## src/rtl/fifo_refill_sched_if.sv

```systemverilog
`default_nettype none
// ============================================================================
// Module   : fifo_refill_sched_if
// Brief    : Descriptor, RAM-read and FIFO-write bundle of the refill scheduler.
// Revision : 1.0 - initial release
// ============================================================================
interface fifo_refill_sched_if #(
  parameter int NCH    = 4,
  parameter int RAM_AW = 8,
  parameter int DW     = 24,
  parameter int FDW    = 4,
  parameter int BLKW   = 4
);
  logic                    enable;
  logic [NCH-1:0]          desc_valid;
  logic [NCH-1:0]          desc_ready;
  logic [NCH*RAM_AW-1:0]   desc_saddr;
  logic [NCH*RAM_AW-1:0]   desc_eaddr;
  logic [NCH-1:0]          desc_last;
  logic [NCH*(FDW+1)-1:0]  fifo_count;
  logic                    ren;
  logic [RAM_AW-1:0]       raddr;
  logic [RAM_AW-1:0]       rlength;
  logic                    dvalid;
  logic                    dlast;
  logic [DW-1:0]           dout;
  logic [NCH-1:0]          fifo_wrreq;
  logic [NCH*DW-1:0]       fifo_data;
  logic                    blk_done;
  logic [BLKW-1:0]         blk_ptr;
  logic                    err;

  modport slave (
    input  enable, desc_valid, desc_saddr, desc_eaddr, desc_last, fifo_count,
    input  dvalid, dlast, dout,
    output desc_ready, ren, raddr, rlength, fifo_wrreq, fifo_data,
    output blk_done, blk_ptr, err
  );

  modport master (
    output enable, desc_valid, desc_saddr, desc_eaddr, desc_last, fifo_count,
    output dvalid, dlast, dout,
    input  desc_ready, ren, raddr, rlength, fifo_wrreq, fifo_data,
    input  blk_done, blk_ptr, err
  );
endinterface
`default_nettype wire

```

## src/rtl/fifo_refill_sched.sv

```systemverilog
`default_nettype none
// ============================================================================
// Module   : fifo_refill_sched
// Brief    : Schedules bounded RAM read bursts into per-channel FIFOs, with
//            round-robin fairness and an output-block barrier across channels.
// Revision : 1.0 - initial release
// ============================================================================
module fifo_refill_sched #(
  parameter int NCH       = 4,
  parameter int RAM_AW    = 8,
  parameter int DW        = 24,
  parameter int FDW       = 4,
  parameter int BURST_MAX = 8,
  parameter int BLKW      = 4
) (
  input  logic               clk,
  input  logic               rst_n,
  fifo_refill_sched_if.slave io_bus
);
  localparam int                GW     = (NCH > 1) ? $clog2(NCH) : 1;
  localparam int                CW     = FDW + 1;
  localparam logic [CW-1:0]     c_depth = CW'(2**FDW);
  localparam logic [CW-1:0]     c_half  = CW'(2**(FDW-1));
  localparam logic [RAM_AW-1:0] c_bmax  = RAM_AW'(BURST_MAX);

  typedef enum logic [1:0] {CH_EMPTY, CH_ACTIVE, CH_HOLD} ch_state_t;
  typedef enum logic [1:0] {S_IDLE, S_REQ, S_DATA} sched_state_t;

  ch_state_t          r_ch_state [NCH];
  logic [RAM_AW-1:0]  r_cur      [NCH];
  logic [RAM_AW-1:0]  r_end      [NCH];
  logic               r_last     [NCH];

  logic [RAM_AW-1:0]  w_remain   [NCH];
  logic [RAM_AW-1:0]  w_len      [NCH];
  logic [NCH-1:0]     w_cls_a;
  logic [NCH-1:0]     w_cls_b;
  logic [NCH-1:0]     w_cur_inc;
  logic [NCH-1:0]     w_sel;
  logic               w_all_hold;
  logic               w_gnt_vld;
  logic [GW-1:0]      w_gnt;
  logic [GW-1:0]      w_idx;
  logic [RAM_AW-1:0]  w_beat_nxt;
  logic [DW-1:0]      w_dout;

  sched_state_t       r_state;
  logic [GW-1:0]      r_gnt;
  logic [GW-1:0]      r_last_gnt;
  logic               r_ren;
  logic [RAM_AW-1:0]  r_raddr;
  logic [RAM_AW-1:0]  r_rlength;
  logic [RAM_AW-1:0]  r_beat;
  logic               r_err;
  logic               r_blk_done;
  logic [BLKW-1:0]    r_blk_ptr;

  for (genvar i = 0; i < NCH; i++) begin : g_ch
    logic [CW-1:0]     w_count;
    logic [CW-1:0]     w_free;
    logic [RAM_AW-1:0] w_rb;
    logic              w_elig;

    assign w_count     = io_bus.fifo_count[i*CW +: CW];
    assign w_free      = c_depth - w_count;
    // Modular difference keeps wrap-around address ranges legal.
    assign w_remain[i] = r_end[i] - r_cur[i];
    assign w_elig      = (r_ch_state[i] == CH_ACTIVE) && (w_remain[i] != '0)
                         && (w_count < c_depth);
    assign w_cls_a[i]  = w_elig && (w_count == '0);
    assign w_cls_b[i]  = w_elig && (w_count < c_half);
    assign w_rb        = (w_remain[i] < c_bmax) ? w_remain[i] : c_bmax;
    assign w_len[i]    = (32'(w_free) < 32'(w_rb)) ? RAM_AW'(w_free) : w_rb;

    assign w_cur_inc[i] = (r_state == S_DATA) && io_bus.dvalid && io_bus.dlast
                          && (r_gnt == GW'(i));

    assign io_bus.desc_ready[i] = (r_ch_state[i] == CH_EMPTY);
    assign io_bus.fifo_wrreq[i] = (r_state == S_DATA) && io_bus.dvalid
                                  && (r_gnt == GW'(i));

    always_ff @(posedge clk or negedge rst_n) begin
      if (!rst_n) begin
        r_ch_state[i] <= CH_EMPTY;
        r_cur[i]      <= '0;
        r_end[i]      <= '0;
        r_last[i]     <= 1'b0;
      end else if (w_all_hold) begin
        r_ch_state[i] <= CH_EMPTY;
      end else begin
        case (r_ch_state[i])
          CH_EMPTY: begin
            if (io_bus.desc_valid[i]) begin
              r_cur[i]      <= io_bus.desc_saddr[i*RAM_AW +: RAM_AW];
              r_end[i]      <= io_bus.desc_eaddr[i*RAM_AW +: RAM_AW];
              r_last[i]     <= io_bus.desc_last[i];
              r_ch_state[i] <= CH_ACTIVE;
            end
          end
          CH_ACTIVE: begin
            if (w_cur_inc[i]) begin
              r_cur[i] <= r_cur[i] + r_rlength;
            end else if (w_remain[i] == '0) begin
              r_ch_state[i] <= r_last[i] ? CH_HOLD : CH_EMPTY;
            end
          end
          default: ;
        endcase
      end
    end
  end

  always_comb begin
    w_all_hold = 1'b1;
    for (int k = 0; k < NCH; k++) begin
      if (r_ch_state[k] != CH_HOLD) w_all_hold = 1'b0;
    end
  end

  // Starving (empty) FIFOs pre-empt half-full ones; rotation starts after the
  // previous winner, so scanning from the far end leaves the nearest as winner.
  always_comb begin
    w_sel     = (|w_cls_a) ? w_cls_a : w_cls_b;
    w_gnt_vld = 1'b0;
    w_gnt     = r_last_gnt;
    w_idx     = '0;
    for (int k = NCH; k >= 1; k--) begin
      w_idx = r_last_gnt + GW'(k);
      if (w_sel[w_idx]) begin
        w_gnt     = w_idx;
        w_gnt_vld = 1'b1;
      end
    end
  end

  assign w_beat_nxt = r_beat + RAM_AW'(1);

  always_ff @(posedge clk or negedge rst_n) begin
    if (!rst_n) begin
      r_state    <= S_IDLE;
      r_ren      <= 1'b0;
      r_raddr    <= '0;
      r_rlength  <= '0;
      r_gnt      <= '0;
      r_last_gnt <= GW'(NCH - 1);
      r_beat     <= '0;
      r_err      <= 1'b0;
    end else begin
      r_ren <= 1'b0;
      if (io_bus.dvalid && (r_state != S_DATA)) r_err <= 1'b1;
      case (r_state)
        S_IDLE: begin
          if (io_bus.enable && w_gnt_vld) begin
            r_state    <= S_REQ;
            r_ren      <= 1'b1;
            r_gnt      <= w_gnt;
            r_last_gnt <= w_gnt;
            r_raddr    <= r_cur[w_gnt];
            r_rlength  <= w_len[w_gnt];
          end
        end
        S_REQ: begin
          r_state <= S_DATA;
          r_beat  <= '0;
        end
        S_DATA: begin
          if (io_bus.dvalid) begin
            r_beat <= w_beat_nxt;
            // dlast must coincide exactly with the final counted beat.
            if (io_bus.dlast != (w_beat_nxt == r_rlength)) r_err <= 1'b1;
            if (io_bus.dlast) r_state <= S_IDLE;
          end
        end
        default: r_state <= S_IDLE;
      endcase
    end
  end

  always_ff @(posedge clk or negedge rst_n) begin
    if (!rst_n) begin
      r_blk_done <= 1'b0;
      r_blk_ptr  <= '0;
    end else begin
      r_blk_done <= w_all_hold;
      if (w_all_hold) r_blk_ptr <= r_blk_ptr + BLKW'(1);
    end
  end

  assign w_dout           = io_bus.dout;
  assign io_bus.fifo_data = {NCH{w_dout}};
  assign io_bus.ren       = r_ren;
  assign io_bus.raddr     = r_raddr;
  assign io_bus.rlength   = r_rlength;
  assign io_bus.blk_done  = r_blk_done;
  assign io_bus.blk_ptr   = r_blk_ptr;
  assign io_bus.err       = r_err;
endmodule
`default_nettype wire

```

## src/flat_wrapper.sv

```systemverilog
// flat-port wrapper written by rule: the top's interface ports become plain ports
module fifo_refill_sched_flat 
#(
  parameter int NCH       = 4,
  parameter int RAM_AW    = 8,
  parameter int DW        = 24,
  parameter int FDW       = 4,
  parameter int BURST_MAX = 8,
  parameter int BLKW      = 4
)
  (clk, rst_n, io_bus_enable, io_bus_desc_valid, io_bus_desc_saddr, io_bus_desc_eaddr, io_bus_desc_last, io_bus_fifo_count, io_bus_dvalid, io_bus_dlast, io_bus_dout, io_bus_desc_ready, io_bus_ren, io_bus_raddr, io_bus_rlength, io_bus_fifo_wrreq, io_bus_fifo_data, io_bus_blk_done, io_bus_blk_ptr, io_bus_err);
  fifo_refill_sched_if #(.NCH(NCH), .RAM_AW(RAM_AW), .DW(DW), .FDW(FDW), .BLKW(BLKW)) io_bus_i ();
  input  logic clk;
  input  logic rst_n;
  input wire logic [$bits(io_bus_i.enable)-1:0] io_bus_enable;
  input wire logic [$bits(io_bus_i.desc_valid)-1:0] io_bus_desc_valid;
  input wire logic [$bits(io_bus_i.desc_saddr)-1:0] io_bus_desc_saddr;
  input wire logic [$bits(io_bus_i.desc_eaddr)-1:0] io_bus_desc_eaddr;
  input wire logic [$bits(io_bus_i.desc_last)-1:0] io_bus_desc_last;
  input wire logic [$bits(io_bus_i.fifo_count)-1:0] io_bus_fifo_count;
  input wire logic [$bits(io_bus_i.dvalid)-1:0] io_bus_dvalid;
  input wire logic [$bits(io_bus_i.dlast)-1:0] io_bus_dlast;
  input wire logic [$bits(io_bus_i.dout)-1:0] io_bus_dout;
  output wire logic [$bits(io_bus_i.desc_ready)-1:0] io_bus_desc_ready;
  output wire logic [$bits(io_bus_i.ren)-1:0] io_bus_ren;
  output wire logic [$bits(io_bus_i.raddr)-1:0] io_bus_raddr;
  output wire logic [$bits(io_bus_i.rlength)-1:0] io_bus_rlength;
  output wire logic [$bits(io_bus_i.fifo_wrreq)-1:0] io_bus_fifo_wrreq;
  output wire logic [$bits(io_bus_i.fifo_data)-1:0] io_bus_fifo_data;
  output wire logic [$bits(io_bus_i.blk_done)-1:0] io_bus_blk_done;
  output wire logic [$bits(io_bus_i.blk_ptr)-1:0] io_bus_blk_ptr;
  output wire logic [$bits(io_bus_i.err)-1:0] io_bus_err;
  assign io_bus_i.enable = io_bus_enable;
  assign io_bus_i.desc_valid = io_bus_desc_valid;
  assign io_bus_i.desc_saddr = io_bus_desc_saddr;
  assign io_bus_i.desc_eaddr = io_bus_desc_eaddr;
  assign io_bus_i.desc_last = io_bus_desc_last;
  assign io_bus_i.fifo_count = io_bus_fifo_count;
  assign io_bus_i.dvalid = io_bus_dvalid;
  assign io_bus_i.dlast = io_bus_dlast;
  assign io_bus_i.dout = io_bus_dout;
  assign io_bus_desc_ready = io_bus_i.desc_ready;
  assign io_bus_ren = io_bus_i.ren;
  assign io_bus_raddr = io_bus_i.raddr;
  assign io_bus_rlength = io_bus_i.rlength;
  assign io_bus_fifo_wrreq = io_bus_i.fifo_wrreq;
  assign io_bus_fifo_data = io_bus_i.fifo_data;
  assign io_bus_blk_done = io_bus_i.blk_done;
  assign io_bus_blk_ptr = io_bus_i.blk_ptr;
  assign io_bus_err = io_bus_i.err;
  fifo_refill_sched #(.NCH(NCH), .RAM_AW(RAM_AW), .DW(DW), .FDW(FDW), .BURST_MAX(BURST_MAX), .BLKW(BLKW)) u_core (.clk(clk), .rst_n(rst_n), .io_bus(io_bus_i));
endmodule
```

## config.mk

```make
export PLATFORM = asap7
export DESIGN_NAME = fifo_refill_sched_flat
export DESIGN_NICKNAME = d
export VERILOG_FILES = /design/src/rtl/fifo_refill_sched_if.sv /design/src/rtl/fifo_refill_sched.sv /design/src/flat_wrapper.sv
export SDC_FILE = /design/constraint.sdc
export NUM_CORES = 1
export LEC_CHECK = 0
export BUFFER_PORTS_ARGS = -buffer_cell BUFx3_ASAP7_75t_R
export CORE_MARGIN = 1
export CORE_UTILIZATION = 40
export CORNER = BC
export DETAILED_ROUTE_END_ITERATION = 7
export GPL_ROUTABILITY_DRIVEN = 0
export GPL_TIMING_DRIVEN = 0
export PLACE_DENSITY = 0.71
export SETUP_SLACK_MARGIN = 15.0
export SYNTH_ARGS = -nofsm -noshare
export SYNTH_HDL_FRONTEND = slang
export SYNTH_SLANG_ARGS = --single-unit
```

## constraint.sdc

```tcl
# times in ps, capacitances in fF
create_clock -name clk -period 460 [get_ports clk]
set_input_delay 69 -clock clk [delete_from_list [all_inputs] [get_ports clk]]
set_output_delay 69 -clock clk [all_outputs]
set_load 5 [all_outputs]
```

==> impl_metrics.tcl, run 1 <==
set metrics [dict create \
    fin_cells 1607 \
    synth_area_um2 139 \
    htreeDepth 3 \
    layout-drive-gt1-share 0.439 \
    rsz0062_at_grt "false" \
    synthArstFlopShare 1.00 \
    multi_input_area_um2 80.8 \
    initial_core_util 0.407 \
    drt_pass1_iterations 4 \
    rows 68 \
    critPathLaunchType "flop" \
    wl_m4_um 371 \
    placed_cell_area_um2 168 \
    viasPerCell 6.92 \
    slowest_delay_ps 52 \
    slew_headroom 0.642 \
    cts.sinks 109 \
    period_needed_ps 434 \
    comb_power_share 0.727 \
    ys_types 49 \
    total_leakage_power_nw 98.5 \
    m3_length_mm 1.62 \
    area_growth_pct 23.2 \
    holdBufCountCts 0 \
    synth_top_area_share 0.297 \
    grt_max_degree 50 \
    fmax_ghz 2.31 \
    ios 248 \
    arrival_ps 482 \
    drt-m2-wl_mm 1.21 \
    die_x_um 20.7 \
    vias 11100 \
    cp.required_ps 508 \
    maxCapViolations 0 \
    dp.cells 1570 \
    wl_per_cell_um 2.10 \
    setup_viol 0 \
    synth_flop_cell "DFFASRHQNx1" \
    peakVddDrop_mv 4.57 \
    powerDensity_nw_per_um2 20500 \
    path_delay_family "simple AND/OR/NAND/NOR gates" \
    intPower_mw 1.93 \
    syn_area_per_cell_um2 0.126 \
    clk_path_buf_depth 2 \
    grt_usage 0.0942 \
    startpoint "u_core.r_cur[16]" \
    ys_ff_latch 109 \
    ant_nets 0 \
    netlist_instances 1105 \
    p_clk_frac 0.061 \
    holdWs_ps 19.0 \
    power_mw 3.51 \
    grt_pass1_vias 10200 \
    drt_iter0_markers 195 \
    die_area_um2 427 \
    worstSkewPairLatency_ps 53 \
    drc 0 \
    hold_path_class "input port to asynchronous set/reset pin" \
    clk_pin_slew_worst_paths_ps 24 \
    die_h_um 20.7 \
    design_area_um2 172 \
    cts_root_buffer "BUFx4" \
    synth_area_leader_cell "DFFASRHQNx1" \
    ys_seq_area_frac 0.297 \
    tns_ps 0 \
    drv_slew 0 \
    p_sw_mw 1.58 \
    synth.area.top_cells "DFFASRHQNx1 (30%), AO21x1 (7.6%), BUFx2 (6.9%)" \
    yosysWarnings 1 \
    critPathCaptureType "flop" \
    seq_area_um2 41.3 \
    worstSetupPathType "flop to flop" \
    grt_pass1_wl_mm 5.16 \
    r2r_slack_ps 26 \
    path_cells "INVx1 -> AND2x2 -> FAx1 -> XNOR2x2 -> XNOR2x2 -> INVx1 -> OR3x1 -> OR4x1 -> AND2x2 -> OR4x1 -> AO222x2 -> AO221x1 -> BUFx6f -> BUFx12f -> AO21x1 -> AO222x2" \
    fillers 1846 \
    reg2reg_from "u_core.r_cur[16]" \
    yosysMostFrequentCell "BUFx2" \
    path_max_fanout 10 \
    pwr-share-seq 0.212 \
    min_period_over_period 0.942 \
    fin_nets 1604 \
    grt_overflow 0 \
    antenna_cells 0 \
    status "complete, no violations" \
    clock_skew_ps 4.41 \
    hold_viol 0 \
    hpwl_mm 2.80 \
    cts_tree "done" \
    path_buf_inv 4 \
    synth_commonest_cells "BUFx2 (132), INVx1 (126), AO21x1 (121)" \
    switching_share 0.451 \
    core_um2 342 \
    routed_wl_mm 3.38 \
    crit_path_top_delay_cell "DFFASRHQNx1" \
    cts_made_buffers 9 \
    io_buffer_count 216 \
    tightestPinTransition_ps 115 \
]
## placed cells by master, fill, tap and decap left out, drive strengths merged, types with 12 or more instances in the layout
cell / synthesis / final
AND2: 54 / 54
AOI22: 16 / 16
DFFASRHQN: 109 / 109
INV: 133 / 135
BUF: 143 / 396
AOI21: 23 / 23
XOR2: 17 / 17
NAND2: 47 / 47
MAJ: 12 / 12
AO22: 20 / 20
XNOR2: 51 / 51
OA211: 28 / 28
NOR2: 66 / 66
AO21: 121 / 121
FA: 16 / 16
OA21: 35 / 35
OAI21: 28 / 28
OR2: 17 / 17
AND3: 38 / 38
OR3: 45 / 45
TIEHI: 1 / 109
## cells by family (layout without fill, tap and decap cells)
family,after synthesis,count (layout),synth area share
other,2,113,0.000628
and+or+nand+nor,298,298,0.196
adders and majority gates,28,28,0.0347
AOI/OAI and AO/OA,324,324,0.270
xor gates and xnor gates,68,68,0.0786
buffers and inverters,276,531,0.123
DFF,109,109,0.297
## final timing paths
check / end / cells past startpoint
min: u_core.r_ch_state[4] / 1
min reg2reg: u_core.r_ch_state[6] / 1
max reg2reg: u_core.io_bus.raddr[5] / 16
min in group clk: u_core.r_end[12] / 2
max: u_core.io_bus.raddr[5] / 16
max in group asynchronous: u_core.r_last_gnt[1] / 2
## metrics by stage
| stage | utilization | setup WS [ps] |
|---|---|---|
| finish | 0.502 | 26.5 |
| global placement | 0.488 | -5.28 |
| global route | 0.502 | 15.9 |
| floorplan | - | 25.7 |
| detailed placement | 0.490 | -5.76 |
| CTS | 0.497 | 15.5 |
## cell type report
| type | count | area share |
|---|---|---|
| buffer | 143 | 0.0653 |
| tap | 136 | 0.0231 |
| clock buffer | 13 | 0.00977 |
| tie | 113 | 0.0288 |
| multi-input combinational | 718 | 0.471 |
| timing repair buffer | 240 | 0.125 |
| inverter | 133 | 0.0351 |
| clock inverter | 2 | 0.00102 |
| sequential | 109 | 0.241 |
## power groups by stage
stage,Clock (mW),Sequential (mW),Combinational (mW)
after detailed placement,0,0.766,2.48
after CTS,0.217,0.745,2.51
after global placement,0,0.764,2.45
after global routing,0.227,0.754,2.66
after floorplan,0,0.736,2.17
final,0.215,0.743,2.55
## sequential cells by signal (all words and copies together), names as in the netlist
name / cells
u_core.r_last: 4
u_core.r_ch_state: 8
u_core.r_state: 2
u_core.r_beat: 8
u_core.io_bus.blk_ptr: 4
u_core.io_bus.raddr: 8
u_core.io_bus.ren: 1
u_core.io_bus.blk_done: 1
u_core.io_bus.err: 1
u_core.io_bus.rlength: 4
u_core.r_cur: 32
u_core.r_last_gnt: 2
u_core.r_gnt: 2
u_core.r_end: 32
## layer usage
layer  track usage  share of wire
M3           0.188           0.48
M2           0.209           0.36
M4          0.0298           0.11
M7               0              0
M6               0              0
M5          0.0341          0.053
## timing repair
action	4_1_cts	5_1_grt
setup buffers	7	15
endpoints found under the setup margin	14	14
gates resized for setup	1	4
pin swaps	0	4
(Power assumes the default switching activity.)
==> run 2, diff against run 1 <==
--- a/config.mk
+++ b/config.mk
@@ -5,6 +5,7 @@
 export SDC_FILE = /design/constraint.sdc
 export NUM_CORES = 1
 export LEC_CHECK = 0
+export ABC_AREA = 1
 export BUFFER_PORTS_ARGS = -buffer_cell BUFx3_ASAP7_75t_R
 export CORE_MARGIN = 1
 export CORE_UTILIZATION = 40
==> run 2 against run 1 <==
First-iteration DRC count down 21%. Wire length increased by 5.5%. Sequential power is essentially flat. Critical path type unchanged. Largest power group unchanged.
==> impl_metrics.tcl, run 2 <==
set metrics [dict create \
    cts_root_buffer "BUFx4" \
    final_cell_mix "BUFx3 (270), INVx1 (192), NOR2x1 (180)" \
    synth_flop_cell "DFFASRHQNx1" \
    period_needed_ps 434 \
    clock_skew_ps 5.20 \
    die_h_um 21.8 \
    worst_slack_ps 25.8 \
    io_buffer_count 218 \
    peakVddDrop_mv 5.02 \
    critPathCaptureType "flop" \
    path_cells "NAND2x2 -> INVx1 -> FAx1 -> INVx1 -> XOR2x2 -> INVx2 -> AND3x1 -> AND2x2 -> AOI21x1 -> NAND2x1 -> NAND2x2 -> BUFx3 -> NOR3x1 -> OAI21x1 -> NAND2x1 -> NOR2x1 -> AOI21x1 -> XOR2x2 -> BUFx6f -> AOI21x1 -> AOI21x1 -> AOI21x1" \
    reg2regPathDepth 22 \
    drt_iter0_markers 155 \
    fin_nets 1854 \
    dp.cells 1808 \
    ys_seq_area_frac 0.263 \
    cp.required_ps 500 \
    drv_slew 0 \
    core_um2 390 \
    drt_pass1_iterations 3 \
    hpwl_mm 3.02 \
    crit_top_cell "AOI21x1" \
    routed_wl_mm 3.57 \
    yosysWarnings 1 \
    ys_types 43 \
    maxCapViolations 0 \
    worstSkewPairLatency_ps 55 \
    clk_path_buf_depth 2 \
    cts.sinks 109 \
    hold_viol 0 \
    ios 248 \
    grt_usage 0.0901 \
    synth_area_leader_cell "DFFASRHQNx1" \
    die_x_um 21.8 \
    slew_headroom 0.625 \
    grt_pass1_vias 11200 \
    netlist_instances 1331 \
    crit_path_top_delay_cell "DFFASRHQNx1" \
    grt_pass1_wl_mm 5.54 \
    powerDensity_nw_per_um2 21900 \
    tightestPinTransition_ps 120 \
    wl_per_cell_um 1.91 \
    cts_tree "done" \
    synth_commonest_cells "INVx1 (199), NOR2x1 (180), BUFx2 (128)" \
    fin_cells 1867 \
    area_growth_pct 22.2 \
    arrival_ps 475 \
    dpl_worst_slack_ps -14.0 \
    synth_area_um2 157 \
    placed_cell_area_um2 186 \
    htreeDepth 3 \
    status "complete, no violations" \
    grt_overflow 0 \
    antenna_cells 0 \
    rows 73 \
    setup_viol 0 \
    synthArstFlopShare 1.00 \
    layout_commonest_cell "BUFx3" \
    viasPerCell 6.40 \
    drc 0 \
    synth.area.top_cells "DFFASRHQNx1 (26%), NOR2x1 (10%), XOR2x2 (6.7%)" \
    die_area_um2 475 \
    ys_ff_latch 109 \
    clk_pin_slew_worst_paths_ps 26 \
    initial_core_util 0.403 \
    fmax_ghz 2.30 \
    yosysMostFrequentCell "INVx1" \
    path_max_fanout 8 \
    slowest_delay_ps 58 \
    total_leakage_power_nw 111 \
    layout-drive-gt1-share 0.369 \
    worstSetupPathType "flop to flop" \
    ant_nets 0 \
    critPathLaunchType "flop" \
    min_period_over_period 0.944 \
    vias 11900 \
    hold_path_class "input port to asynchronous set/reset pin" \
    grt_max_degree 41 \
    synth_top_area_share 0.263 \
    design_area_um2 192 \
    top_regs "u_core.r_cur (32), u_core.r_end (32)" \
    syn_area_per_cell_um2 0.118 \
    cts_made_buffers 9 \
    rsz0062_at_grt "false" \
]
-- run 2: through the flow --
step                hold slack (ps)  utilization  power (mW)  setup TNS, ps
finish                         19.1        0.492        4.19              0
floorplan                      43.2            -        3.49              0
CTS                            20.7        0.483        4.09              0
detailed placement             46.0        0.477        3.86           -143
global route                   17.3        0.492        4.36              0
global placement               45.4        0.475        3.82          -98.2
-- run 2: logic make-up after synthesis --
logic type | after synthesis | share of synthesized area
XOR/XNOR | 94 | 0.0964
AO/OA/AOI/OAI | 317 | 0.223
adder cells (fa/ha/maj) | 19 | 0.0233
flip-flops | 109 | 0.263
other | 2 | 0.000558
buffers and inverters | 361 | 0.138
AND/OR/NAND/NOR | 429 | 0.255
-- run 2: report_power, final --
group / switching (mW) / internal (mW) / total (mW)
clock: 0.121 / 0.0870 / 0.208
combinational: 1.80 / 1.44 / 3.24
sequential: 0.176 / 0.569 / 0.745
-- run 2: final timing paths --
path | end | start | slack (ps)
max | u_core.io_bus.raddr[2] | u_core.r_end[16] | 26
min | u_core.r_end[26] | rst_n | 19
max reg2reg | u_core.io_bus.raddr[2] | u_core.r_end[16] | 26
min reg2reg | u_core.r_ch_state[0] | u_core.r_ch_state[0] | 46
max in group asynchronous | u_core.r_last_gnt[0] | rst_n | 366
min in group clk | u_core.r_end[16] | io_bus_desc_eaddr[8] | 23
-- run 2: area by class of cell --
| cell class | count | area, um^2 |
|---|---|---|
| Fill cell | 2114 | 198 |
| Multi-Input combinational cell | 859 | 93.8 |
| Sequential cell | 109 | 41.3 |
| Timing Repair Buffer | 264 | 23.7 |
| Buffer | 154 | 12.6 |
| Inverter | 207 | 9.33 |
| Tie cell | 113 | 4.94 |
| Tap cell | 146 | 4.26 |
| Clock buffer | 13 | 1.57 |
| Clock inverter | 2 | 0.190 |
-- run 2: repair_timing --
item,CTS,global route
pin swaps,7,29
hold buffers,0,0
endpoints found under the setup margin,16,16
setup buffers,10,32
cloned,0,2
gates resized for setup,1,19
-- run 2: worst max-delay path, delay by kind of cell, from the launching register on --
family / cells / cell delay, ps
XOR/XNOR: 2 / 61
buffers and inverters: 5 / 76
AND/OR/NAND/NOR: 8 / 121
adder cells (fa/ha/maj): 1 / 27
AO/OA/AOI/OAI: 6 / 70
flip-flops: 1 / 58
-- run 2: routing by layer --
metal,GRT usage,vias to the layer above,routed length (um)
M5,0.0306,0,161
M4,0.0284,177,338
M2,0.194,6405,1280
M1,-,4714,-
M6,0,0,0
M3,0.187,653,1780
M7,0,-,0
==> run 3, diff against run 2 <==
--- a/config.mk
+++ b/config.mk
@@ -8,12 +8,12 @@
 export ABC_AREA = 1
 export BUFFER_PORTS_ARGS = -buffer_cell BUFx3_ASAP7_75t_R
 export CORE_MARGIN = 1
-export CORE_UTILIZATION = 40
+export CORE_UTILIZATION = 57
 export CORNER = BC
 export DETAILED_ROUTE_END_ITERATION = 7
 export GPL_ROUTABILITY_DRIVEN = 0
 export GPL_TIMING_DRIVEN = 0
-export PLACE_DENSITY = 0.71
+export PLACE_DENSITY = 0.91
 export SETUP_SLACK_MARGIN = 15.0
 export SYNTH_ARGS = -nofsm -noshare
 export SYNTH_HDL_FRONTEND = slang
==> run 3 against run 2 <==
Die area decreased by 27%. Clock-buffer cell count fell by 3. Highest routed layer unchanged. Register-to-register slack got worse by 5 ps. Utilization grew 21 points. Power is 0.60% lower. Critical endpoint is now u_core.io_bus.raddr[5]. Largest power group unchanged. Maximum frequency decreased by 1.2%. Cell area is 0.74% lower. Non-clock buffer count decreased by 12.
==> impl_metrics.tcl, run 3 (synthesized netlist as in run 2, its figures left out) <==
set metrics [dict create \
    viasPerCell 6.62 \
    holdBufCountCts 0 \
    post-route-util 0.699 \
    worst_slack_ps 20.6 \
    peakVddDrop_mv 9.57 \
    placed_cell_area_um2 185 \
    pwr-share-seq 0.179 \
    cp.required_ps 500 \
    worstSkewPairLatency_ps 54 \
    worstSetupPathType "flop to flop" \
    final_cell_mix "BUFx3 (259), INVx1 (194), NOR2x1 (180)" \
    cts_made_buffers 9 \
    dp.cells 1783 \
    fin_cells 1832 \
    tightestPinTransition_ps 151 \
    fillers 1354 \
    layout_commonest_cell "BUFx3" \
    busiest_layer "M3" \
    status "complete, no violations" \
    drt_iter0_markers 270 \
    critPathLaunchType "flop" \
    ant_nets 0 \
    drt_pass1_iterations 4 \
    slew_headroom 0.527 \
    core_um2 272 \
    drt-m2-wl_mm 1.07 \
    critPathCaptureType "flop" \
    clock_skew_ps 4.71 \
    arrival_ps 480 \
    hpwl_mm 2.84 \
    die_area_um2 345 \
    power_mw 4.17 \
    wl_per_cell_um 1.88 \
    switching_share 0.509 \
    layout-drive-gt1-share 0.364 \
    p_clk_frac 0.048 \
    routed_wl_mm 3.45 \
    hold_viol 0 \
    htreeDepth 3 \
    r2r_slack_ps 21 \
    grt_overflow 0 \
    cts_root_buffer "BUFx4" \
    drc 0 \
    total_leakage_power_nw 110 \
    powerDensity_nw_per_um2 21900 \
    drv_slew 0 \
    top_regs "u_core.r_cur (32), u_core.r_end (32)" \
    ios 248 \
    die_x_um 18.6 \
    rows 61 \
    tns_ps 0 \
    vias 12100 \
    wl_m4_um 427 \
    fin_nets 1842 \
    rsz0062_at_grt "false" \
    use_m4 0.0359 \
    p_sw_mw 2.12 \
    grt_usage 0.120 \
    grtUsagem2 0.254 \
    intPower_mw 2.05 \
    use_m3 0.258 \
    min_period_over_period 0.955 \
    cts_tree "done" \
    initial_core_util 0.576 \
    grt_pass1_vias 11500 \
    dpl_worst_slack_ps -9.63 \
    clk_pin_slew_worst_paths_ps 26 \
    grt_max_degree 57 \
    setup_viol 0 \
    antenna_cells 0 \
    cts.sinks 109 \
    m3_length_mm 1.76 \
    die_h_um 18.6 \
    fmax_ghz 2.28 \
    period_needed_ps 439 \
    comb_power_share 0.773 \
    hold_path_class "input port to flop" \
    io_buffer_count 218 \
    grt_pass1_wl_mm 5.40 \
    clk_path_buf_depth 2 \
    design_area_um2 190 \
    maxCapViolations 0 \
    path_max_fanout 5 \
    holdWs_ps 23.9 \
    area_growth_pct 21.3 \
]
[run 3: repair_timing]
action                     CTS  global route
setup buffers                9            22
resized for setup            1            16
gates cloned                 0             2
pin swaps                    6            29
setup endpoints to repair   16            16
[run 3: cell type report]
| cell class | count | area [um^2] | share of cell area |
|---|---|---|---|
| multi-input combinational | 859 | 93.8 | 0.493 |
| clock inverter | 6 | 1.25 | 0.00659 |
| sequential | 109 | 41.3 | 0.217 |
| clock buffer | 10 | 0.991 | 0.00521 |
| buffer | 154 | 12.7 | 0.0670 |
| timing repair buffer | 252 | 22.4 | 0.118 |
| inverter | 207 | 9.30 | 0.0489 |
| tap | 122 | 3.56 | 0.0187 |
| tie | 113 | 4.94 | 0.0260 |
[run 3: worst max-delay path, stage by stage, from the launching register on]
cell and delay, ps:
DFFASRHQNx1 49, INVx2 13, NAND2x2 14, INVx1 10, FAx1 26, OAI21x1 15, AOI21x1 15, XOR2x2 27
AOI21x1 9, INVx1 13, NOR2x2 14, AOI21x1 17, NAND2x2 13, NAND2x2 19, NOR2x2 16, NAND2x1 14
AOI21x1 11, OAI21x1 16, NAND2x1 10, AOI21x1 13, XOR2x2 31, BUFx4f 22, NAND2x1 11, AOI21x1 10
AOI21x1 11
[run 3: worst paths after layout]
| check | from | to | cells after the start |
|---|---|---|---|
| max in group asynchronous | rst_n | u_core.r_last_gnt[1] | 2 |
| min reg2reg | u_core.r_ch_state[0] | u_core.r_ch_state[0] | 1 |
| max | u_core.r_cur[24] | u_core.io_bus.raddr[5] | 24 |
| max reg2reg | u_core.r_cur[24] | u_core.io_bus.raddr[5] | 24 |
| min in group asynchronous | rst_n | u_core.r_beat[4] | 1 |
| min | io_bus_desc_last[1] | u_core.r_last[2] | 2 |
[run 3: routing by layer]
metal	share of wire	vias to the layer above
M1	-	4690
M2	0.31	6394
M3	0.51	857
M4	0.12	193
M5	0.053	0
M6	0	0
M7	0	-
[run 3: power by group through the flow]
stage                     clock (mW)  combinational [mW]  sequential (mW)
after floorplan                    0                2.76            0.737
after global placement             0                3.04            0.760
after detailed placement           0                3.08            0.763
after CTS                      0.199                3.12            0.745
after global routing           0.209                3.35            0.757
final                          0.199                3.22            0.747
